The PDK used here is ASAP7 with modified .lib files: the timing, capacitance and power values were changed, while the .lef, .gds and wire RC files are unchanged. All results below are for the modified .lib, and differ from what the original PDK gives.

File: src/rtl/cve2_rvfi_trace_packer_pkg.sv
// ----------------------------------------------------------------------------
// cve2_rvfi_trace_packer_pkg
//   Shared types for the RVFI trace packer: the packed header word, the
//   128-bit stored record, the beat/FSM state enum and a helper that picks
//   the 32-bit payload belonging to a given beat of a record.
// ----------------------------------------------------------------------------
package cve2_rvfi_trace_packer_pkg;

  localparam int unsigned TraceBeatsPerRec = 4;
  localparam int unsigned DropPendW        = 5;

  // Beat sequence of one packet; IDLE means no beat is being offered.
  typedef enum logic [2:0] {
    IDLE  = 3'd0,
    HDR   = 3'd1,
    PC    = 3'd2,
    INSN  = 3'd3,
    WDATA = 3'd4
  } trace_beat_e;

  // First beat of every packet, MSB first.
  typedef struct packed {
    logic                 trap;
    logic                 intr;
    logic                 halt;
    logic                 ovf;        // records were lost before this one
    logic [4:0]           rd_addr;
    logic [1:0]           mode;
    logic [DropPendW-1:0] drop_pend;  // how many were lost (saturating)
    logic [15:0]          order;
  } trace_hdr_t;

  // One FIFO entry; field order matches the beat order on the wire.
  typedef struct packed {
    trace_hdr_t  hdr;
    logic [31:0] pc;
    logic [31:0] insn;
    logic [31:0] wdata;
  } trace_rec_t;

  // Payload of one beat of a record; IDLE yields zero so the idle bus is clean.
  function automatic logic [31:0] beat_word(input trace_rec_t rec, input trace_beat_e beat);
    logic [31:0] word;
    word = '0;
    case (beat)
      HDR:     word = rec.hdr;
      PC:      word = rec.pc;
      INSN:    word = rec.insn;
      WDATA:   word = rec.wdata;
      default: word = '0;
    endcase
    return word;
  endfunction

endpackage

File: src/rtl/cve2_trace_fifo.sv
// ----------------------------------------------------------------------------
// cve2_trace_fifo
//   Synchronous FIFO of Depth entries, Width bits each. The head entry and
//   the entry behind it are both visible so the consumer can load its next
//   record in the same cycle it pops the current one. Push and pop in the
//   same cycle are legal even when full (the written slot is the one being
//   vacated).
// Ports
//   clk, rst     clock, synchronous active-high reset
//   push, wdata  write strobe and data
//   pop          remove the head entry
//   rdata        head entry
//   rdata_next   entry behind the head (valid when level >= 2)
//   full, empty  occupancy flags
//   level        number of entries held
// ----------------------------------------------------------------------------
module cve2_trace_fifo #(
  parameter  int unsigned Width  = 128,
  parameter  int unsigned Depth  = 4,
  localparam int unsigned AddrW  = $clog2(Depth),
  localparam int unsigned LevelW = AddrW + 1
) (
  input  logic              clk,
  input  logic              rst,
  input  logic              push,
  input  logic [Width-1:0]  wdata,
  input  logic              pop,
  output logic [Width-1:0]  rdata,
  output logic [Width-1:0]  rdata_next,
  output logic              full,
  output logic              empty,
  output logic [LevelW-1:0] level
);

  logic [Width-1:0]  mem [Depth];
  logic [AddrW-1:0]  wr_ptr;
  logic [AddrW-1:0]  rd_ptr;
  logic [AddrW-1:0]  rd_ptr_next;
  logic [LevelW-1:0] level_q;

  // Depth is a power of two, so pointers wrap by plain overflow.
  assign rd_ptr_next = rd_ptr + 1'b1;

  // NOTE: storage is deliberately not reset; level_q guards every read, so
  // clearing the array would only add reset fan-out.
  always_ff @(posedge clk) begin
    if (push) begin
      mem[wr_ptr] <= wdata;
    end
  end

  // NOTE: sequential state uses non-blocking assignments so every register
  // samples pre-edge values regardless of statement order.
  always_ff @(posedge clk) begin
    if (rst) begin
      wr_ptr  <= '0;
      rd_ptr  <= '0;
      level_q <= '0;
    end else begin
      if (push) wr_ptr <= wr_ptr + 1'b1;
      if (pop)  rd_ptr <= rd_ptr_next;
      case ({push, pop})
        2'b10:   level_q <= level_q + 1'b1;
        2'b01:   level_q <= level_q - 1'b1;
        default: level_q <= level_q;
      endcase
    end
  end

  assign rdata      = mem[rd_ptr];
  assign rdata_next = mem[rd_ptr_next];
  assign level      = level_q;
  assign full       = (level_q == LevelW'(Depth));
  assign empty      = (level_q == '0);

endmodule

File: src/rtl/cve2_rvfi_trace_packer.sv
// ----------------------------------------------------------------------------
// cve2_rvfi_trace_packer
//   Captures every retired instruction from the RVFI port into a record FIFO
//   and streams each record as a 4-beat packet (HDR, PC, INSN, WDATA) on a
//   32-bit valid/ready interface. Records arriving while the FIFO is full are
//   dropped; the loss is counted in a saturating total and reported in the
//   header of the next record that is captured.
// Ports
//   clk_i, rst_i        clock, synchronous active-high reset
//   trace_en_i          capture enable (queued records still drain when low)
//   rvfi_*              retirement port of the core
//   trace_valid_o/ready handshake of the outgoing beat stream
//   trace_data_o        beat payload, registered
//   trace_last_o        marks the WDATA beat
//   fifo_level_o        records held, including the one being sent
//   drop_total_o        saturating count of dropped records
// ----------------------------------------------------------------------------
module cve2_rvfi_trace_packer
  import cve2_rvfi_trace_packer_pkg::*;
#(
  parameter  int unsigned Depth    = 4,
  parameter  int unsigned DropCntW = 16,
  localparam int unsigned LevelW   = $clog2(Depth) + 1
) (
  input  logic                clk_i,
  input  logic                rst_i,
  input  logic                trace_en_i,
  input  logic                rvfi_valid,
  input  logic [63:0]         rvfi_order,
  input  logic [31:0]         rvfi_insn,
  input  logic                rvfi_trap,
  input  logic                rvfi_halt,
  input  logic                rvfi_intr,
  input  logic [1:0]          rvfi_mode,
  input  logic [4:0]          rvfi_rd_addr,
  input  logic [31:0]         rvfi_rd_wdata,
  input  logic [31:0]         rvfi_pc_rdata,
  output logic                trace_valid_o,
  input  logic                trace_ready_i,
  output logic [31:0]         trace_data_o,
  output logic                trace_last_o,
  output logic [LevelW-1:0]   fifo_level_o,
  output logic [DropCntW-1:0] drop_total_o
);

  // Only the low half-word of the retirement index is packed.
  logic unused_order_hi;
  assign unused_order_hi = ^rvfi_order[63:16];

  // --------------------------------------------------------------------------
  // Capture side
  // --------------------------------------------------------------------------
  logic                 fifo_full;
  logic                 fifo_empty;
  logic [LevelW-1:0]    fifo_level;
  trace_rec_t           head_rec;
  trace_rec_t           head_next_rec;
  trace_rec_t           in_rec;
  logic                 capture;
  logic                 push;
  logic                 pop;
  logic                 drop;
  logic [DropPendW-1:0] drop_pend_q;
  logic [DropCntW-1:0]  drop_total_q;

  trace_beat_e          state_q;
  trace_beat_e          state_d;
  logic                 beat_hs;

  assign capture = rvfi_valid & trace_en_i;
  // A full FIFO still accepts when the WDATA handshake frees a slot this cycle.
  assign push    = capture & (~fifo_full | pop);
  assign drop    = capture & fifo_full & ~pop;

  always_comb begin
    in_rec.hdr.trap      = rvfi_trap;
    in_rec.hdr.intr      = rvfi_intr;
    in_rec.hdr.halt      = rvfi_halt;
    in_rec.hdr.ovf       = (drop_pend_q != '0);
    in_rec.hdr.rd_addr   = rvfi_rd_addr;
    in_rec.hdr.mode      = rvfi_mode;
    in_rec.hdr.drop_pend = drop_pend_q;
    in_rec.hdr.order     = rvfi_order[15:0];
    in_rec.pc            = rvfi_pc_rdata;
    in_rec.insn          = rvfi_insn;
    in_rec.wdata         = rvfi_rd_wdata;
  end

  // Pending drops are handed to the next captured header and then cleared;
  // push and drop are mutually exclusive, so no count is lost in between.
  always_ff @(posedge clk_i) begin
    if (rst_i) begin
      drop_pend_q  <= '0;
      drop_total_q <= '0;
    end else begin
      if (push) begin
        drop_pend_q <= '0;
      end else if (drop && (drop_pend_q != '1)) begin
        drop_pend_q <= drop_pend_q + 1'b1;
      end
      if (drop && (drop_total_q != '1)) begin
        drop_total_q <= drop_total_q + 1'b1;
      end
    end
  end

  cve2_trace_fifo #(
    .Width ($bits(trace_rec_t)),
    .Depth (Depth)
  ) u_fifo (
    .clk        (clk_i),
    .rst        (rst_i),
    .push       (push),
    .wdata      (in_rec),
    .pop        (pop),
    .rdata      (head_rec),
    .rdata_next (head_next_rec),
    .full       (fifo_full),
    .empty      (fifo_empty),
    .level      (fifo_level)
  );

  // --------------------------------------------------------------------------
  // Beat FSM and registered output stage
  // --------------------------------------------------------------------------
  // The output register is loaded with the beat for state_d, so the record
  // feeding it must be the one that will be at the head after this edge:
  // the incoming record when the FIFO is (about to be) empty, the entry
  // behind the head when the current record pops, otherwise the head itself.
  logic        valid_q;
  logic        last_q;
  logic [31:0] data_q;
  trace_rec_t  src_rec;

  assign beat_hs = valid_q & trace_ready_i;
  assign pop     = (state_q == WDATA) & beat_hs;

  // NOTE: every signal driven here gets a default first, so no path through
  // the case statement can leave one unassigned and infer a latch.
  always_comb begin
    state_d = state_q;
    src_rec = head_rec;
    case (state_q)
      IDLE: begin
        if (!fifo_empty) begin
          state_d = HDR;
        end else if (push) begin
          state_d = HDR;
          src_rec = in_rec;
        end
      end
      HDR:  if (beat_hs) state_d = PC;
      PC:   if (beat_hs) state_d = INSN;
      INSN: if (beat_hs) state_d = WDATA;
      WDATA: begin
        if (beat_hs) begin
          if (fifo_level > LevelW'(1)) begin
            state_d = HDR;
            src_rec = head_next_rec;
          end else if (push) begin
            state_d = HDR;
            src_rec = in_rec;
          end else begin
            state_d = IDLE;
          end
        end
      end
      default: state_d = IDLE;
    endcase
  end

  always_ff @(posedge clk_i) begin
    if (rst_i) begin
      state_q <= IDLE;
      valid_q <= 1'b0;
      last_q  <= 1'b0;
      data_q  <= '0;
    end else begin
      state_q <= state_d;
      valid_q <= (state_d != IDLE);
      last_q  <= (state_d == WDATA);
      data_q  <= beat_word(src_rec, state_d);
    end
  end

  assign trace_valid_o = valid_q;
  assign trace_last_o  = last_q;
  assign trace_data_o  = data_q;
  assign fifo_level_o  = fifo_level;
  assign drop_total_o  = drop_total_q;

endmodule
File: config.mk
export PLATFORM = asap7
export DESIGN_NAME = cve2_rvfi_trace_packer
export DESIGN_NICKNAME = d
export VERILOG_FILES = /design/src/rtl/cve2_rvfi_trace_packer_pkg.sv /design/src/rtl/cve2_trace_fifo.sv /design/src/rtl/cve2_rvfi_trace_packer.sv
export SDC_FILE = /design/constraint.sdc
export NUM_CORES = 1
export LEC_CHECK = 0
export BC_NLDM_LIB_FILES = /design/modified/asap7sc7p5t_AO_RVT_FF_nldm_211120.lib /design/modified/asap7sc7p5t_INVBUF_RVT_FF_nldm_220122.lib /design/modified/asap7sc7p5t_OA_RVT_FF_nldm_211120.lib /design/modified/asap7sc7p5t_SIMPLE_RVT_FF_nldm_211120.lib /design/modified/asap7sc7p5t_SEQ_RVT_FF_nldm_220123.lib
export BUFFER_PORTS_ARGS = -buffer_cell BUFx2_ASAP7_75t_R
export CAP_MARGIN = 0
export CORE_AREA = 2 2 34.1 26.3
export CORNER = BC
export DETAILED_ROUTE_END_ITERATION = 6
export DIE_AREA = 0 0 36.1 28.3
export GPL_ROUTABILITY_DRIVEN = 1
export GPL_TIMING_DRIVEN = 0
export PLACE_DENSITY_LB_ADDON = 0.3
export SLEW_MARGIN = 20
export SYNTH_ARGS = -nofsm -noshare
export SYNTH_HDL_FRONTEND = slang
export SYNTH_SLANG_ARGS = --single-unit
export TNS_END_PERCENT = 30
File: constraint.sdc
# times in ps, capacitances in fF
create_clock -name clk_i -period 350 [get_ports clk_i]
set_input_delay 35 -clock clk_i [delete_from_list [all_inputs] [get_ports clk_i]]
set_output_delay 35 -clock clk_i [all_outputs]
set_load 0.5 [all_outputs]
File: asap7_excerpts/config.mk
# Excerpt of asap7/config.mk
# A value set with ?= is a default, which the design's own settings replace.
export DONT_USE_CELLS          = *x1p*_ASAP7* *xp*_ASAP7*
export DONT_USE_CELLS          += SDF* ICG*
export IO_PLACER_H             ?= M4
export IO_PLACER_V             ?= M5
export PLACE_DENSITY ?= 0.60
export MIN_ROUTING_LAYER       ?= M2
export MIN_CLK_ROUTING_LAYER   ?= M4
export MAX_ROUTING_LAYER       ?= M7
File: asap7_excerpts/tech.lef
# Excerpt of asap7/lef/asap7_tech_1x_201209.lef
LAYER M2
  TYPE ROUTING ;
  DIRECTION HORIZONTAL ;
  WIDTH 0.018 ;
  PITCH 0.045 0.036 ;
END M2
LAYER M3
  TYPE ROUTING ;
  DIRECTION VERTICAL ;
  PITCH 0.036 ;
  WIDTH 0.018 ;
END M3
LAYER M4
  TYPE ROUTING ;
  DIRECTION HORIZONTAL ;
  PITCH 0.048 ;
  WIDTH 0.024 ;
END M4
LAYER M5
  TYPE ROUTING ;
  DIRECTION VERTICAL ;
  PITCH 0.048 ;
  WIDTH 0.024 ;
END M5
LAYER M6
  TYPE ROUTING ;
  DIRECTION HORIZONTAL ;
  PITCH 0.064 ;
  WIDTH 0.032 ;
END M6
LAYER M7
  TYPE ROUTING ;
  DIRECTION VERTICAL ;
  PITCH 0.064 ;
  WIDTH 0.032 ;
  TYPE ROUTING ;
  DIRECTION VERTICAL ;
END M7
# Excerpt of asap7/lef/asap7sc7p5t_28_R_1x_220121a.lef
SITE asap7sc7p5t
  CLASS CORE ;
  SIZE 0.054 BY 0.270 ;
END asap7sc7p5t
File: asap7_excerpts/setRC.tcl
# Excerpt of asap7/setRC.tcl
# Resistance in kohm and capacitance in fF, per um of wire. Final timing uses extracted values instead.
set_layer_rc -layer M2 -resistance 4.62311E-02 -capacitance 1.84542E-01
set_layer_rc -layer M3 -resistance 3.63251E-02 -capacitance 1.53955E-01
set_layer_rc -layer M4 -resistance 2.03083E-02 -capacitance 1.89434E-01
set_layer_rc -layer M5 -resistance 1.93005E-02 -capacitance 1.71593E-01
set_layer_rc -layer M6 -resistance 1.18619E-02 -capacitance 1.76146E-01
set_layer_rc -layer M7 -resistance 1.25311E-02 -capacitance 1.47030E-01
set_wire_rc -signal -resistance 3.23151E-02 -capacitance 1.73323E-01
set_wire_rc -clock -resistance 5.13971E-02 -capacitance 1.44549E-01
File: asap7_excerpts/modified/cells.lib
/* modified .lib: these are not the original PDK's values */
/* Excerpt of the modified library that the flow read. It holds, for a selection of cell families,
   the type with the most instances after synthesis of the first run. Some cells of the worst setup
   path after layout of the first run are included. Some of that path's arcs have their delay table,
   with only the index points near the path's slews and loads. Further tables are examples, with
   their first few index points only. Units and nominal conditions, the same in each file, are given
   once. Everything else is left out. */
/* /design/modified/asap7sc7p5t_AO_RVT_FF_nldm_211120.lib (modified) */
library (asap7sc7p5t_AO_RVT_FF_nldm_211120) {
  delay_model : table_lookup;
  capacitive_load_unit (1,ff);
  leakage_power_unit : "1pW";
  time_unit : "1ps";
  voltage_unit : "1V";
  nom_voltage : 0.77;
  lu_table_template (delay_template_7x7_x1) {
    variable_1 : input_net_transition;
    variable_2 : total_output_net_capacitance;
  }
  power_lut_template (power_template_7x7_x1) {
    variable_1 : input_transition_time;
    variable_2 : total_output_net_capacitance;
  }
  cell (AO21x1_ASAP7_75t_R) {
    area : 0.08748;
    leakage_power () {
      value : 51.6695;
    }
    pin (Y) {
      direction : output;
      function : "(A1 * A2) + (B)";
      timing () {
        related_pin : "A2";
        timing_sense : positive_unate;
        timing_type : combinational;
        cell_rise (delay_template_7x7_x1) {
          index_1 ("10, 20, 40, 80");
          index_2 ("0.72, 1.44, 2.88");
          values ( \
            "16.3899, 19.088, 23.9324", \
            "18.9725, 21.7367, 26.6153", \
            "22.1848, 24.9331, 29.8845", \
            "26.5272, 29.3264, 34.2368" \
          );
        }
      }
      internal_power () {
        related_pin : "B";
        when : "(!A1 * !A2)";
        rise_power (power_template_7x7_x1) {
          index_1 ("5, 10, 20");
          index_2 ("0.72, 1.44, 2.88");
          values ( \
            "0.135774, 0.142161, 0.1477", \
            "0.129254, 0.13451, 0.140244", \
            "0.125437, 0.130202, 0.136257" \
          );
        }
      }
    }
    pin (A1) {
      direction : input;
      capacitance : 0.427806;
    }
    pin (A2) {
      direction : input;
      capacitance : 0.437579;
    }
    pin (B) {
      direction : input;
      capacitance : 0.437779;
    }
  }
}
/* /design/modified/asap7sc7p5t_INVBUF_RVT_FF_nldm_220122.lib (modified) */
library (asap7sc7p5t_INVBUF_RVT_FF_nldm_211120) {
  lu_table_template (delay_template_7x7_x1) {
    variable_1 : input_net_transition;
    variable_2 : total_output_net_capacitance;
  }
  cell (BUFx2_ASAP7_75t_R) {
    area : 0.0729;
    leakage_power () {
      value : 43.4893;
    }
    pin (Y) {
      direction : output;
      function : "A";
    }
    pin (A) {
      direction : input;
      capacitance : 0.594353;
    }
  }
  cell (BUFx3_ASAP7_75t_R) {
    area : 0.08748;
    pin (Y) {
      direction : output;
      function : "A";
      timing () {
        related_pin : "A";
        timing_sense : positive_unate;
        timing_type : combinational;
        cell_rise (delay_template_7x7_x1) {
          index_1 ("40, 80");
          index_2 ("5.76, 11.52, 23.04");
          values ( \
            "32.9629, 40.3012, 54.3324", \
            "39.5504, 46.9166, 61.0321" \
          );
        }
      }
    }
    pin (A) {
      direction : input;
      capacitance : 0.714318;
    }
  }
  cell (BUFx6f_ASAP7_75t_R) {
    area : 0.1458;
    pin (Y) {
      direction : output;
      function : "A";
      timing () {
        related_pin : "A";
        timing_sense : positive_unate;
        timing_type : combinational;
        cell_rise (delay_template_7x7_x1) {
          index_1 ("5, 10, 20");
          index_2 ("2.88, 5.76, 11.52, 23.04");
          values ( \
            "15.3161, 17.6433, 21.6676, 29.0591", \
            "17.4746, 19.7901, 23.7795, 31.1679", \
            "20.9478, 23.2901, 27.2968, 34.73" \
          );
        }
      }
    }
    pin (A) {
      direction : input;
      capacitance : 1.37315;
    }
  }
  cell (INVx1_ASAP7_75t_R) {
    area : 0.04374;
    leakage_power () {
      value : 16.6343;
    }
    pin (Y) {
      direction : output;
      function : "!A";
      timing () {
        related_pin : "A";
        timing_sense : negative_unate;
        timing_type : combinational;
        cell_rise (delay_template_7x7_x1) {
          index_1 ("5, 10");
          index_2 ("0.72, 1.44, 2.88");
          values ( \
            "4.16993, 5.75549, 8.86027", \
            "5.35659, 7.10565, 10.1964" \
          );
        }
      }
    }
    pin (A) {
      direction : input;
      capacitance : 0.478601;
    }
  }
}
/* /design/modified/asap7sc7p5t_OA_RVT_FF_nldm_211120.lib (modified) */
library (asap7sc7p5t_OA_RVT_FF_nldm_211120) {
  lu_table_template (delay_template_7x7_x1) {
    variable_1 : input_net_transition;
    variable_2 : total_output_net_capacitance;
  }
  cell (OA211x2_ASAP7_75t_R) {
    area : 0.11664;
    leakage_power () {
      value : 93.3895;
    }
    pin (Y) {
      direction : output;
      function : "(A1 * B * C) + (A2 * B * C)";
      timing () {
        related_pin : "A1";
        timing_sense : positive_unate;
        timing_type : combinational;
        cell_rise (delay_template_7x7_x1) {
          index_1 ("5, 10");
          index_2 ("1.44, 2.88, 5.76");
          values ( \
            "18.1975, 20.9089, 25.3871", \
            "19.532, 22.1534, 26.6532" \
          );
        }
      }
    }
    pin (A1) {
      direction : input;
      capacitance : 0.459991;
    }
    pin (A2) {
      direction : input;
      capacitance : 0.484856;
    }
    pin (B) {
      direction : input;
      capacitance : 0.371464;
    }
    pin (C) {
      direction : input;
      capacitance : 0.380172;
    }
  }
}
/* /design/modified/asap7sc7p5t_SIMPLE_RVT_FF_nldm_211120.lib (modified) */
library (asap7sc7p5t_SIMPLE_RVT_FF_nldm_250407) {
  lu_table_template (delay_template_7x7) {
    variable_1 : input_net_transition;
    variable_2 : total_output_net_capacitance;
  }
  power_lut_template (power_template_7x7) {
    variable_1 : input_transition_time;
    variable_2 : total_output_net_capacitance;
  }
  cell (AND2x2_ASAP7_75t_R) {
    area : 0.08748;
    cell_leakage_power : 81.3367;
    leakage_power () {
      value : 81.3367;
    }
    pin (Y) {
      direction : output;
      function : "(A * B)";
      internal_power () {
        related_pin : "B";
        rise_power (power_template_7x7) {
          index_1 ("5, 10, 20");
          index_2 ("1.44, 2.88");
          values ( \
            "1.10298, 1.13981", \
            "1.0863, 1.11849", \
            "1.06531, 1.08522" \
          );
        }
      }
    }
    pin (A) {
      direction : input;
      capacitance : 0.407179;
    }
    pin (B) {
      direction : input;
      capacitance : 0.415448;
    }
  }
  cell (AND3x1_ASAP7_75t_R) {
    area : 0.08748;
    pin (Y) {
      direction : output;
      function : "(A * B * C)";
      timing () {
        related_pin : "C";
        timing_sense : positive_unate;
        timing_type : combinational;
        cell_rise (delay_template_7x7) {
          index_1 ("10, 20");
          index_2 ("0.72, 1.44, 2.88");
          values ( \
            "19.0503, 21.8326, 26.599", \
            "20.3328, 23.1244, 27.9037" \
          );
        }
      }
    }
    pin (A) {
      direction : input;
      capacitance : 0.470392;
    }
    pin (B) {
      direction : input;
      capacitance : 0.440962;
    }
    pin (C) {
      direction : input;
      capacitance : 0.4647;
    }
  }
  cell (AND5x2_ASAP7_75t_R) {
    area : 0.2916;
    pin (Y) {
      direction : output;
      function : "(A * B * C * D * E)";
      timing () {
        related_pin : "E";
        timing_sense : positive_unate;
        timing_type : combinational;
        cell_rise (delay_template_7x7) {
          index_1 ("10, 20, 40");
          index_2 ("5.76, 11.52");
          values ( \
            "39.2878, 49.0143", \
            "40.6066, 50.3328", \
            "42.4923, 52.2367" \
          );
        }
      }
    }
    pin (A) {
      direction : input;
      capacitance : 0.782374;
    }
    pin (B) {
      direction : input;
      capacitance : 0.747792;
    }
    pin (C) {
      direction : input;
      capacitance : 0.770681;
    }
    pin (D) {
      direction : input;
      capacitance : 0.746705;
    }
    pin (E) {
      direction : input;
      capacitance : 0.738266;
    }
  }
  cell (NAND2x1_ASAP7_75t_R) {
    area : 0.08748;
    cell_leakage_power : 64.9903;
    leakage_power () {
      value : 64.9903;
    }
    pin (Y) {
      direction : output;
      function : "(!A) + (!B)";
      timing () {
        related_pin : "A";
        timing_sense : negative_unate;
        timing_type : combinational;
        cell_rise (delay_template_7x7) {
          index_1 ("5, 10");
          index_2 ("0.72, 1.44");
          values ( \
            "8.45288, 10.6353", \
            "10.2394, 12.4349" \
          );
        }
      }
    }
    pin (A) {
      direction : input;
      capacitance : 1.10056;
    }
    pin (B) {
      direction : input;
      capacitance : 1.10216;
    }
  }
  cell (NOR2x1_ASAP7_75t_R) {
    area : 0.08748;
    cell_leakage_power : 24.7714;
    leakage_power () {
      value : 24.7714;
    }
    pin (Y) {
      direction : output;
      function : "(!A * !B)";
      timing () {
        related_pin : "A";
        timing_sense : negative_unate;
        timing_type : combinational;
        cell_rise (delay_template_7x7) {
          index_1 ("5, 10, 20");
          index_2 ("0.72, 1.44, 2.88");
          values ( \
            "5.35426, 6.84497, 9.76061", \
            "6.316, 7.85429, 10.7845", \
            "7.55503, 9.38909, 12.645" \
          );
        }
      }
    }
    pin (A) {
      direction : input;
      capacitance : 1.13302;
    }
    pin (B) {
      direction : input;
      capacitance : 1.14836;
    }
  }
  cell (OR2x2_ASAP7_75t_R) {
    area : 0.08748;
    pin (Y) {
      direction : output;
      function : "(A) + (B)";
      timing () {
        related_pin : "B";
        timing_sense : positive_unate;
        timing_type : combinational;
        cell_rise (delay_template_7x7) {
          index_1 ("20, 40");
          index_2 ("1.44, 2.88");
          values ( \
            "18.5321, 20.9687", \
            "22.5505, 25.0529" \
          );
        }
      }
    }
    pin (A) {
      direction : input;
      capacitance : 0.419107;
    }
    pin (B) {
      direction : input;
      capacitance : 0.417591;
    }
  }
  cell (OR3x1_ASAP7_75t_R) {
    area : 0.08748;
    cell_leakage_power : 61.1576;
    leakage_power () {
      value : 61.1576;
    }
    pin (Y) {
      direction : output;
      function : "(A) + (B) + (C)";
    }
    pin (A) {
      direction : input;
      capacitance : 0.477197;
    }
    pin (B) {
      direction : input;
      capacitance : 0.447627;
    }
    pin (C) {
      direction : input;
      capacitance : 0.471776;
    }
  }
  cell (XNOR2x2_ASAP7_75t_R) {
    area : 0.16038;
    cell_leakage_power : 77.1825;
    leakage_power () {
      value : 77.1825;
    }
    pin (Y) {
      direction : output;
      function : "(A * B) + (!A * !B)";
      timing () {
        related_pin : "A";
        timing_sense : non_unate;
        timing_type : combinational;
        cell_rise (delay_template_7x7) {
          index_1 ("5, 10, 20");
          index_2 ("1.44, 2.88, 5.76");
          values ( \
            "20.1132, 22.3126, 26.2613", \
            "21.234, 23.4386, 27.3833", \
            "23.1955, 25.3973, 29.3522" \
          );
        }
      }
    }
    pin (A) {
      direction : input;
      capacitance : 0.952371;
    }
    pin (B) {
      direction : input;
      capacitance : 0.892619;
    }
  }
}
/* /design/modified/asap7sc7p5t_SEQ_RVT_FF_nldm_220123.lib (modified) */
library (asap7sc7p5t_SEQ_RVT_FF_nldm_220123) {
  lu_table_template (delay_template_7x7) {
    variable_1 : input_net_transition;
    variable_2 : total_output_net_capacitance;
  }
  power_lut_template (passive_power_template_7x1) {
    variable_1 : input_transition_time;
  }
  cell (DFFHQNx1_ASAP7_75t_R) {
    area : 0.2916;
    leakage_power () {
      value : 87.4048;
    }
    pin (QN) {
      direction : output;
      function : "IQN";
      timing () {
        related_pin : "CLK";
        timing_sense : non_unate;
        timing_type : rising_edge;
        cell_rise (delay_template_7x7) {
          index_1 ("20, 40");
          index_2 ("2.88, 5.76");
          values ( \
            "66.2724, 79.2201", \
            "71.5406, 84.4867" \
          );
        }
      }
    }
    pin (CLK) {
      direction : input;
      capacitance : 0.50635;
      internal_power () {
        when : "(!D * !QN)";
        fall_power (passive_power_template_7x1) {
          index_1 ("5, 10, 20");
          values ( \
            "1.37958, 1.36845, 1.35854" \
          );
        }
      }
    }
    pin (D) {
      direction : input;
      capacitance : 0.602709;
    }
    ff (IQN,IQNN) {
      clocked_on : "CLK";
      next_state : "!D";
    }
  }
}
# results with the modified .lib
Cells and area after synthesis of the first run, for the excerpt's cell types --
Cells by type:
- AO21x1 | number 746, area 65.260 sq um
- DFFHQNx1 | number 578, area 168.545 sq um
- AND2x2 | number 360, area 31.493 sq um
- NOR2x1 | number 355, area 31.055 sq um
- INVx1 | number 335, area 14.653 sq um
- BUFx2 | number 292, area 21.287 sq um
- OA211x2 | number 210, area 24.494 sq um
- NAND2x1 | number 186, area 16.271 sq um
- AND3x1 | number 70, area 6.124 sq um
- OR3x1 | number 44, area 3.849 sq um
- BUFx6f | number 23, area 3.353 sq um
- BUFx3 | number 21, area 1.837 sq um
- OR2x2 | number 20, area 1.750 sq um
- XNOR2x2 | number 16, area 2.566 sq um
- AND5x2 | number 1, area 0.292 sq um
- other types (22) | number 554, area 72.813 sq um
- all cells | number 3811, area 465.641 sq um

Cell delays on the worst setup path of the routed design of the first run --
Loads are pin plus wire capacitance. Wire resistance can move a delay away from a plain table lookup.
Launch: path kind register -> register, launch clock arrival 113.4 ps
Arc by arc:
- DFFHQNx1 | pins CLK -> QN, edges rise -> rise, input wire delay 0.0 ps, input transition 20.5 ps, load capacitance 4.32 fF, cell delay 72.5 ps
- AND2x2 | pins B -> Y, edges rise -> rise, input wire delay 0.9 ps, input transition 50.1 ps, load capacitance 2.06 fF, cell delay 26.1 ps
- AND5x2 | pins E -> Y, edges rise -> rise, input wire delay 0.1 ps, input transition 12.0 ps, load capacitance 6.86 fF, cell delay 40.6 ps
- OR2x2 | pins B -> Y, edges rise -> rise, input wire delay 0.8 ps, input transition 31.9 ps, load capacitance 1.49 fF, cell delay 21.0 ps
- BUFx6f | pins A -> Y, edges rise -> rise, input wire delay 0.1 ps, input transition 8.9 ps, load capacitance 6.39 fF, cell delay 19.3 ps
- AND3x1 | pins C -> Y, edges rise -> rise, input wire delay 1.1 ps, input transition 14.2 ps, load capacitance 1.39 fF, cell delay 22.2 ps
- BUFx6f | pins A -> Y, edges rise -> rise, input wire delay 0.1 ps, input transition 14.5 ps, load capacitance 14.73 fF, cell delay 26.3 ps
- BUFx4f | pins A -> Y, edges rise -> rise, input wire delay 2.4 ps, input transition 27.6 ps, load capacitance 16.00 fF, cell delay 35.8 ps
- BUFx3 | pins A -> Y, edges rise -> rise, input wire delay 5.0 ps, input transition 42.5 ps, load capacitance 10.44 fF, cell delay 38.1 ps
- AO21x1 | pins A2 -> Y, edges rise -> rise, input wire delay 2.4 ps, input transition 36.5 ps, load capacitance 0.80 fF, cell delay 21.9 ps
At the end point: arrival time 450.1 ps, data required time 446.4 ps, slack -3.7 ps

# results with the modified .lib
==> results of run 1 <==
[cell families (layout without fill, tap and decap cells)]
logic type,after synthesis,count (layout),synth area share (%)
compound gates,1470,1470,34.0
xor+xnor,17,17,0.586
buf+inv,674,1397,8.91
flops,578,578,36.2
simple gates,1072,1072,20.4
[flip-flops by register name, indices dropped and copies added (netlist names), named ones only]
name and cells:
drop_total_o 16, u_fifo.rd_ptr 2, u_fifo.mem 512, trace_data_o 32
drop_pend_q 5, u_fifo.level 3, u_fifo.wr_ptr 2, trace_valid_o 1
state_q 3
[cell usage in the layout, fill, tap and decap left out, types with 44 or more instances in the layout]
cell type and n:
DFFHQNx1 577, AO32x1 120, AO21x1 746, OR3x1 44
AND2x2 360, NAND2x1 185, OA31x2 82, AND3x1 70
INVx1 338, OA21x2 144, NOR2x1 355, OA211x2 210
BUFx2 949, AO21x2 66
[worst max-delay path, cell delays in order, from the launching register on]
cell and delay (ps):
DFFHQNx1 73, AND2x2 26, AND5x2 41, OR2x2 21, BUFx6f 19, AND3x1 22
BUFx6f 26, BUFx4f 36, BUFx3 38, AO21x1 22
[metal layers]
layer  track usage, %  wire length (µm)  vias up
M1                  -                 -    14500
M5               3.52               562       21
M4               7.90              2980      442
M7                  0                 0        -
M3               31.7              6560     4346
M6              0.214                39        0
M2               37.8              4620    21100
[power by group through the flow]
stage / Combinational [mW] / Clock [mW] / Sequential, mW
final: 2.50 / 1.95 / 7.14
after global placement: 2.28 / 0 / 7.32
after CTS: 2.45 / 1.93 / 7.13
after global routing: 2.57 / 2.01 / 7.17
after floorplan: 2.01 / 0 / 7.26
after detailed placement: 2.31 / 0 / 7.32
[final timing paths]
path | to | start | slack [ps]
setup / recovery | u_fifo.mem[1][93]$_DFFE_PP_ | state_q[1]$_SDFF_PP0_ | -4
hold / removal | trace_data_o[17]$_SDFF_PP0_ | trace_ready_i | 6
setup reg to reg | u_fifo.mem[1][93]$_DFFE_PP_ | state_q[1]$_SDFF_PP0_ | -4
hold reg to reg | u_fifo.mem[0][68]$_DFFE_PP_ | u_fifo.mem[0][68]$_DFFE_PP_ | 54
[per-stage QoR]
stage	instance area [µm²]	cells	hold slack [ps]
after global routing	534	4757	3.48
final	534	4757	5.96
after floorplan	466	3811	35.9
after detailed placement	485	4212	50.6
after CTS	534	4758	1.35
after global placement	485	4212	50.2
[cell type report]
| cell class | count | area, µm² | share of cell area, % |
|---|---|---|---|
| repair buffers | 675 | 49.3 | 9.22 |
| multi-input cells | 2559 | 256 | 47.8 |
| well taps | 223 | 6.50 | 1.22 |
| flip-flops and latches | 578 | 169 | 31.5 |
| plain buffers | 335 | 26.9 | 5.03 |
| clock buffers | 40 | 11.2 | 2.10 |
| clock inverters | 11 | 1.55 | 0.289 |
| inverters | 336 | 14.8 | 2.76 |
[what timing repair did]
action / in CTS / in global routing
hold buffers: 494 / 0
setup buffers: 3 / 0
setup endpoints to repair: 34 / 134
endpoints found under the hold margin: 535 / 0
resized for setup: 8 / 15
gates cloned: 0 / 0
==> flow_metrics.env, run 1 <==
export IMPL_drt_total_wl_um=14800
export IMPL_rows=89
export IMPL_relSlewSlack_pct=74.5
export IMPL_setup_tns_ps=-10.8
export IMPL_r2r_cells=9
export IMPL_setup_violations=11
export IMPL_worstMarginPinSlew_ps=81.5
export IMPL_totalPowerFinal_mw=11.6
export IMPL_synthArstFlopShare_pct=0
export IMPL_finish_net_count=4688
export IMPL_yosysSeqAreaShare_pct=36.2
export IMPL_grt_pass1_wl_um=21000
export IMPL_synth_top_area_share_pct=36.2
export IMPL_synth_cell_types=37
export IMPL_cell_internal_pwr_mw=9.28
export IMPL_areaGrowthSynthToFinish_pct=14.8
export IMPL_io_buffer_count=178
export IMPL_yosysWarnings=1
export IMPL_clkLatencyLatePin_ps=116
export IMPL_synth_ff_type="DFFHQNx1"
export IMPL_path_class="register to register"
export IMPL_seqPwrFrac_pct=61.6
export IMPL_fmax_mhz=2830
export IMPL_period_needed_ps=354
export IMPL_pin_count=228
export IMPL_wl_per_cell_um=3.10
export IMPL_syn_area_per_cell_um2=0.122
export IMPL_antenna_left=0
export IMPL_crit_arrival_ps=450
export IMPL_required_ps=446
export IMPL_nFillCells=3952
export IMPL_netlist_instances=3811
export IMPL_slew_violations=0
export IMPL_p_clk_share_pct=16.8
export IMPL_finalHoldViolCount=0
export IMPL_cts_path_max_buffers=3
export IMPL_drt_drc_violations_left=0
export IMPL_post_place_ws_ps=-14.7
export IMPL_post_route_util_pct=69.5
export IMPL_initial_core_util_pct=60.5
export IMPL_num_antenna_cells=0
export IMPL_crit_path_max_fanout=10
export IMPL_grt_pass1_vias=34700
export IMPL_cts_buffers=28
export IMPL_end_kind="register"
export IMPL_clk_pin_slew_ps=27
export IMPL_dieHeight_um=28.3
export IMPL_rsz0062_at_grt="true"
export IMPL_startpoint_type="register"
export IMPL_grt_usage_pct=16.5
export IMPL_gp_congestion=0.658
export IMPL_drive_gt1_share_pct=43.4
export IMPL_vias=40400
export IMPL_ys_seq_elements=578
export IMPL_mappedNetlistArea_um2=466
export IMPL_yosys_top_cells_area="DFFHQNx1 36%, AO21x1 14%, AND2x2 6.8%"
export IMPL_outcome="finished with violations"
export IMPL_failed_checks="negative setup slack"
export IMPL_cts_tree="done"
export IMPL_clock_sinks=578
export IMPL_die_area_um2=1020
export IMPL_grt_overflow=0
export IMPL_h_tree_depth=1
export IMPL_fin_ws_ps=-3.66
export IMPL_vdd_drop_max_uv=14000
export IMPL_timing_final_crit_share_pct=101
export IMPL_synth_top_cell_by_area="DFFHQNx1"
export IMPL_clock_skew_ps=14.2
export IMPL_switching_share_pct=19.9
export IMPL_cts_root_buf="BUFx8"
export IMPL_hpwl_um=10300
export IMPL_min_path_type="input pin to register"
export IMPL_synthesis_nets=3986
export IMPL_dr_pass1_iters=4
export IMPL_core_area_um2=769
export IMPL_viasPerCell=8.48
export IMPL_synth_common_cells="746 x AO21x1, 578 x DFFHQNx1, 360 x AND2x2"
export IMPL_powerDensity_nw_per_um2=21700
export IMPL_yosysMostFrequentCell="AO21x1"
export IMPL_holdPathStages=6
export IMPL_switchingPower_mw=2.31
export IMPL_drtIter0Drc=1052
export IMPL_max_cap_violations=0
export IMPL_grt_start_max_net_pins=28
export IMPL_comb_power_share_pct=21.6
export IMPL_die_width_um=36.1
export IMPL_p_leak_nw=234
Power figures use the tool's default switching activity.
==> run 2: changes to the inputs <==
- ABC_AREA: default -> 1
- CORE_AREA: 2 2 34.1 26.3 -> 2 2 38.1 29.3
- CTS_CLUSTER_DIAMETER: default -> 8
- DIE_AREA: 0 0 36.1 28.3 -> 0 0 40.1 31.3
- RECOVER_POWER: default -> 25
# results with the modified .lib
==> run 2 against run 1 <==
  * The run still ends with negative setup slack unresolved
  * Via count increased by 28%
  * Clock-buffer cell count increased by 2
  * Power rose by 2.8%
  * Wire length grew 33%
  * Combinational power up 21%
  * Global-route usage rose by 1.5 points
  * Clock skew fell by 3.6 ps
  * Flip-flop and latch count did not move
  * Die area grew 23%
  * Clock power is 13% higher
  * Maximum frequency down 0.82%
  * Non-clock buffer count up 172
==> flow_metrics.env, run 2 <==
export IMPL_antenna_left=0
export IMPL_dr_pass1_iters=5
export IMPL_drt_drc_violations_left=0
export IMPL_design_area_um2=692
export IMPL_cts_root_buf="BUFx8"
export IMPL_min_path_type="input pin to register"
export IMPL_grt_pass1_vias=45200
export IMPL_finalHoldViolCount=0
export IMPL_fmax_mhz=2800
export IMPL_vias=51700
export IMPL_clk_pin_slew_ps=23
export IMPL_powerDensity_nw_per_um2=17200
export IMPL_finish_net_count=6115
export IMPL_final_cell_mix="1384 x NOR2x1, 1060 x BUFx2, 578 x DFFHQNx1, 486 x NAND2x1, 470 x AOI21x1"
export IMPL_worstMarginPinSlew_ps=94.0
export IMPL_stdcell_count=6213
export IMPL_synth_common_cells="1384 x NOR2x1, 578 x DFFHQNx1, 486 x NAND2x1"
export IMPL_required_ps=438
export IMPL_wl_per_cell_um=3.16
export IMPL_post_route_util_pct=71.2
export IMPL_mappedNetlistArea_um2=611
export IMPL_totalPowerFinal_mw=11.9
export IMPL_core_area_um2=972
export IMPL_hpwl_um=13900
export IMPL_cts_path_max_buffers=3
export IMPL_regMostFlops="u_fifo.mem"
export IMPL_viasPerCell=8.31
export IMPL_setup_violations=9
export IMPL_synth_ff_type="DFFHQNx1"
export IMPL_rows=100
export IMPL_timing_final_crit_share_pct=102
export IMPL_clock_skew_ps=10.6
export IMPL_clkLatencyLatePin_ps=108
export IMPL_place_area_um2=632
export IMPL_setup_tns_ps=-22.4
export IMPL_dieHeight_um=31.3
export IMPL_hold_start="rvfi_rd_wdata[21]"
export IMPL_yosysMostFrequentCell="NOR2x1"
export IMPL_synthArstFlopShare_pct=0
export IMPL_io_buffer_count=178
export IMPL_pin_count=228
export IMPL_synth_top_cell_by_area="DFFHQNx1"
export IMPL_vdd_drop_max_uv=7660
export IMPL_m3_length_um=8950
export IMPL_die_width_um=40.1
export IMPL_cts_buffers=36
export IMPL_largest_reg_flops=512
export IMPL_hold_slack_ps=4.11
export IMPL_relSlewSlack_pct=70.6
export IMPL_drive_gt1_share_pct=28.8
export IMPL_post_place_ws_ps=-3.26
export IMPL_areaGrowthSynthToFinish_pct=13.2
export IMPL_outcome="finished with violations"
export IMPL_startpoint_type="register"
export IMPL_post_place_cells=5555
export IMPL_fin_ws_ps=-6.58
export IMPL_p_leak_nw=273
export IMPL_wl_m4_um=3710
export IMPL_holdPathStages=5
export IMPL_min_to="u_fifo.mem[0][21]$_DFFE_PP_"
export IMPL_grt_start_max_net_pins=26
export IMPL_grt_pass1_wl_um=27700
export IMPL_yosys_top_cells_area="DFFHQNx1 28%, NOR2x1 20%, AOI21x1 9.0%"
export IMPL_r2r_slack_ps=-7
export IMPL_netlist_instances=5126
export IMPL_gp_congestion=0.666
export IMPL_slew_violations=0
export IMPL_failed_checks="negative setup slack"
export IMPL_wl_m2_um=6100
export IMPL_drt_total_wl_um=19600
export IMPL_layout_cells_most_common="NOR2x1"
export IMPL_synth_cell_types=31
export IMPL_h_tree_depth=2
export IMPL_num_antenna_cells=0
export IMPL_rsz0062_at_grt="true"
export IMPL_crit_arrival_ps=445
export IMPL_grt_usage_pct=18.1
export IMPL_path_class="register to register"
export IMPL_drtIter0Drc=698
export IMPL_reg2reg_from="u_fifo.level[0]$_SDFFE_PP0P_"
export IMPL_synthesis_nets=5301
export IMPL_period_needed_ps=357
export IMPL_synth_top_area_share_pct=27.6
export IMPL_yosysSeqAreaShare_pct=27.6
export IMPL_initial_core_util_pct=62.9
export IMPL_grt_overflow=0
export IMPL_end_kind="register"
export IMPL_timing_rr_end="trace_data_o[18]$_SDFF_PP0_"
export IMPL_die_area_um2=1260
export IMPL_syn_area_per_cell_um2=0.119
export IMPL_max_cap_violations=0
export IMPL_yosysWarnings=1
export IMPL_r2r_cells=12
export IMPL_ys_seq_elements=578
export IMPL_clock_sinks=578
export IMPL_crit_path_max_fanout=10
export IMPL_cts_tree="done"
-- run 2: cell types whose count changed in the layout (fill, tap and decap cells not counted), sizes merged, moves of 92 or more --
cell    previous run  this run
AO32             120         1
BUF             1050      1224
AOI21              2       470
NAND2            187       487
AO21             812       134
NOR2             355      1384
NOR3               2       138
AOI211            15       128
OAI21             15       407
AND2             360       121
OA21             144       349
AOI22             36       128
OA211            210         1
-- run 2: where the power goes --
group	internal (mW)	leakage, nW	switching, mW	total (mW)
Sequential	6.14	49.5	0.537	6.68
Clock	1.19	7.33	1.02	2.21
Combinational	1.61	216	1.41	3.02
-- run 2: area by class of cell --
class	instances	area (µm²)
multi-input cells	3842	396
fillers	5087	280
flip-flops and latches	578	169
repair buffers	776	56.6
plain buffers	406	33.6
inverters	300	13.2
clock buffers	42	12.3
well taps	251	7.32
clock inverters	18	4.30
-- run 2: timing repair --
| action | CTS | global route |
|---|---|---|
| gates resized for setup | 2 | 13 |
| pin swaps | 0 | 1 |
| setup endpoints to repair | 9 | 63 |
| setup buffers | 0 | 4 |
| hold buffers | 590 | 4 |
| hold endpoints to repair | 549 | 5 |
| cloned | 0 | 0 |
-- run 2: metal layers --
metal / vias up / part of all wire [%] / track usage (%)
M7: - / 0.097 / 0.138
M6: 13 / 0.49 / 0.549
M5: 57 / 3.7 / 4.02
M4: 620 / 19 / 10.0
M3: 5116 / 46 / 35.2
M2: 27400 / 31 / 38.9
M1: 18400 / - / -
-- run 2: worst max path at each step --
stage | from | endpoint | slack (ps) | cells after the start
after floorplan | u_fifo.level[0]$_SDFFE_PP0P_ | u_fifo.mem[2][116]$_DFFE_PP_ | 76 | 13
after global placement | u_fifo.rd_ptr[1]$_SDFFE_PP0P_ | trace_data_o[21]$_SDFF_PP0_ | -4 | 11
after detailed placement | u_fifo.rd_ptr[1]$_SDFFE_PP0P_ | trace_data_o[21]$_SDFF_PP0_ | -3 | 11
after CTS | u_fifo.rd_ptr[1]$_SDFFE_PP0P_ | trace_data_o[22]$_SDFF_PP0_ | 2 | 11
after global routing | state_q[0]$_SDFF_PP0_ | trace_data_o[20]$_SDFF_PP0_ | -3 | 10
final | u_fifo.level[0]$_SDFFE_PP0P_ | trace_data_o[18]$_SDFF_PP0_ | -7 | 12
-- run 2: kinds of logic (layout without fill, tap and decap cells) --
family / after synthesis / after routing / share of synthesized area, %
XOR/XNOR: 4 / 4 / 0.105
buffers and inverters: 706 / 1542 / 7.63
AO/OA/AOI/OAI: 1618 / 1618 / 31.2
AND/OR/NAND/NOR: 2220 / 2220 / 33.5
flip-flops: 578 / 578 / 27.6
-- run 2: critical path, stage by stage, from the launching register on --
cell and delay [ps]:
DFFHQNx1 52, BUFx2 32, NAND2x1 20, NOR2x1 13, OAI21x1 13, BUFx3 43, BUFx2 50, AOI21x1 21
NOR2x1 9, OAI21x1 8, AOI21x1 29, NOR2x1 17, AOI21x1 15
==> run 3: changes to the inputs <==
- SKIP_CTS_REPAIR_TIMING: default -> 1
# results with the modified .lib
==> run 3 against run 2 <==
  * Non-clock buffer count shrank 69
  * Cell count decreased by 1.1%
  * Combinational power shrank 1%
  * Power down 0.32%
  * Wire length shrank 0.14%
  * Critical endpoint is now trace_data_o[19]$_SDFF_PP0_
  * First-iteration DRC count rose by 1.6%
  * Clock skew decreased by 0.38 ps
  * The run still ends with negative setup slack unresolved
  * Sequential power about the same
  * Global-route usage fell by 0.74 points
  * Worst setup slack gained 0.82 ps
  * Flip-flop and latch count unchanged
  * Cell area down 0.75%
==> flow_metrics.env, run 3 (same netlist as run 2, synthesis figures left out) <==
export IMPL_outcome="finished with violations"
export IMPL_failed_checks="negative setup slack"
export IMPL_slowest_stage="DFFHQNx1"
export IMPL_critPathCapture="trace_data_o[19]$_SDFF_PP0_"
export IMPL_viasPerCell=8.38
export IMPL_crit_family="buffers and inverters"
export IMPL_finalHoldViolCount=0
export IMPL_hpwl_um=13900
export IMPL_vias=51500
export IMPL_regMostFlops="u_fifo.mem"
export IMPL_drt_drc_violations_left=0
export IMPL_gp_congestion=0.666
export IMPL_clock_skew_ps=10.2
export IMPL_num_antenna_cells=0
export IMPL_post_place_ws_ps=-3.26
export IMPL_cp_buffers_inverters=3
export IMPL_rows=100
export IMPL_grt_usage_pct=17.3
export IMPL_r2r_cells=12
export IMPL_startpoint_type="register"
export IMPL_layout_cells_most_common="NOR2x1"
export IMPL_worstMarginPinSlew_ps=92.3
export IMPL_holdPathStages=6
export IMPL_reg2reg_from="u_fifo.level[0]$_SDFFE_PP0P_"
export IMPL_pin_count=228
export IMPL_clock_sinks=578
export IMPL_r2r_slack_ps=-6
export IMPL_drtIter0Drc=709
export IMPL_cts_buffers=36
export IMPL_die_area_um2=1260
export IMPL_powerDensity_nw_per_um2=17300
export IMPL_p_leak_nw=271
export IMPL_cts_tree="done"
export IMPL_slew_violations=0
export IMPL_die_width_um=40.1
export IMPL_dieHeight_um=31.3
export IMPL_min_path_type="input pin to register"
export IMPL_largest_reg_flops=512
export IMPL_critPathLaunch="u_fifo.level[0]$_SDFFE_PP0P_"
export IMPL_crit_path_max_fanout=10
export IMPL_setup_tns_ps=-49.1
export IMPL_drive_gt1_share_pct=28.0
export IMPL_clk_pin_slew_ps=22
export IMPL_end_kind="register"
export IMPL_fmax_mhz=2810
export IMPL_rsz0062_at_grt="true"
export IMPL_areaGrowthSynthToFinish_pct=12.4
export IMPL_period_needed_ps=356
export IMPL_antenna_left=0
export IMPL_seqCellArea_um2=169
export IMPL_relSlewSlack_pct=71.2
export IMPL_required_ps=438
export IMPL_core_area_um2=972
export IMPL_timing_final_crit_share_pct=102
export IMPL_dr_pass1_iters=4
export IMPL_max_cap_violations=0
export IMPL_final_cell_mix="1384 x NOR2x1, 995 x BUFx2, 578 x DFFHQNx1, 486 x NAND2x1, 470 x AOI21x1"
export IMPL_fin_ws_ps=-5.76
export IMPL_post_route_util_pct=70.6
export IMPL_cp_cell_sequence="BUFx2, NAND2x1, NOR2x1, OAI21x1, BUFx3, BUFx2, AOI21x1, NOR2x1, OAI21x1, AOI21x1, NOR2x1, AOI21x1"
export IMPL_setup_violations=12
export IMPL_grt_overflow=0
export IMPL_vdd_drop_max_uv=7910
export IMPL_clkLatencyLatePin_ps=107
export IMPL_initial_core_util_pct=62.9
export IMPL_grt_pass1_vias=41600
export IMPL_path_class="register to register"
export IMPL_timing_rr_end="trace_data_o[19]$_SDFF_PP0_"
export IMPL_cts_root_buf="BUFx8"
export IMPL_grt_start_max_net_pins=26
export IMPL_max_stage_delay_ps=52
export IMPL_drt_total_wl_um=19600
export IMPL_crit_arrival_ps=444
export IMPL_h_tree_depth=2
export IMPL_cp_depth=12
export IMPL_cts_path_max_buffers=3
export IMPL_grt_pass1_wl_um=26400
export IMPL_io_buffer_count=178
export IMPL_finish_net_count=6046
export IMPL_multi_input_area_um2=396
export IMPL_wl_per_cell_um=3.19
export IMPL_nFillCells=5067
==> run 3: changes by cell type in the layout (fill, tap and decap cells not counted) <==
| cell | before | now |
|---|---|---|
| BUFx2 | 1060 | 995 |
| BUFx3 | 91 | 89 |
| BUFx6f | 8 | 6 |
==> run 3: worst min-delay path, cell delays in order <==
cell     delay [ps]
BUFx2            14
BUFx2            18
BUFx2            20
BUFx2            24
NOR2x1            7
AOI21x1           6
==> run 3: final cells by class <==
class / count / share of cell area [%]
Clock inverter: 18 / 0.626
Tap cell: 251 / 1.07
Timing Repair Buffer: 707 / 7.50
Sequential cell: 578 / 24.5
Multi-Input combinational cell: 3842 / 57.7
Inverter: 300 / 1.92
Clock buffer: 42 / 1.80
Buffer: 406 / 4.88
==> run 3: metrics by stage <==
step / instances / power, mW / instance area [µm²] / hold slack [ps]
floorplan: 5126 / 9.24 / 611 / 32.1
global placement: 5555 / 9.56 / 632 / 50.1
detailed placement: 5555 / 9.60 / 632 / 51.3
CTS: 5615 / 11.6 / 648 / -63.0
global route: 6144 / 12.0 / 687 / 0.284
finish: 6144 / 11.9 / 687 / 1.68
==> run 3: metal layers <==
layer,vias to the layer above,wire length (µm),GRT usage [%]
M6,7,140,0.635
M4,648,3740,9.44
M1,18300,-,-
M7,-,12,0.0669
M5,69,777,4.57
M2,27300,6060,38.1
M3,5128,8860,32.7
==> run 3: worst min-delay path by stage <==
stage	from	to	slack, ps
after global routing	rvfi_insn[11]	u_fifo.mem[2][43]$_DFFE_PP_	0.3
final	rvfi_insn[20]	u_fifo.mem[1][52]$_DFFE_PP_	2
after CTS	rvfi_rd_wdata[23]	u_fifo.mem[1][23]$_DFFE_PP_	-63
after detailed placement	drop_total_o[10]$_SDFFE_PP0P_	drop_total_o[10]$_SDFFE_PP0P_	51
after global placement	drop_total_o[10]$_SDFFE_PP0P_	drop_total_o[10]$_SDFFE_PP0P_	50
after floorplan	rvfi_order[14]	u_fifo.mem[1][110]$_DFFE_PP_	32
==> run 3: where the power goes <==
group	switching, mW	internal, mW	total, mW
clock	1.02	1.19	2.21
sequential	0.536	6.14	6.68
combinational	1.40	1.58	2.98
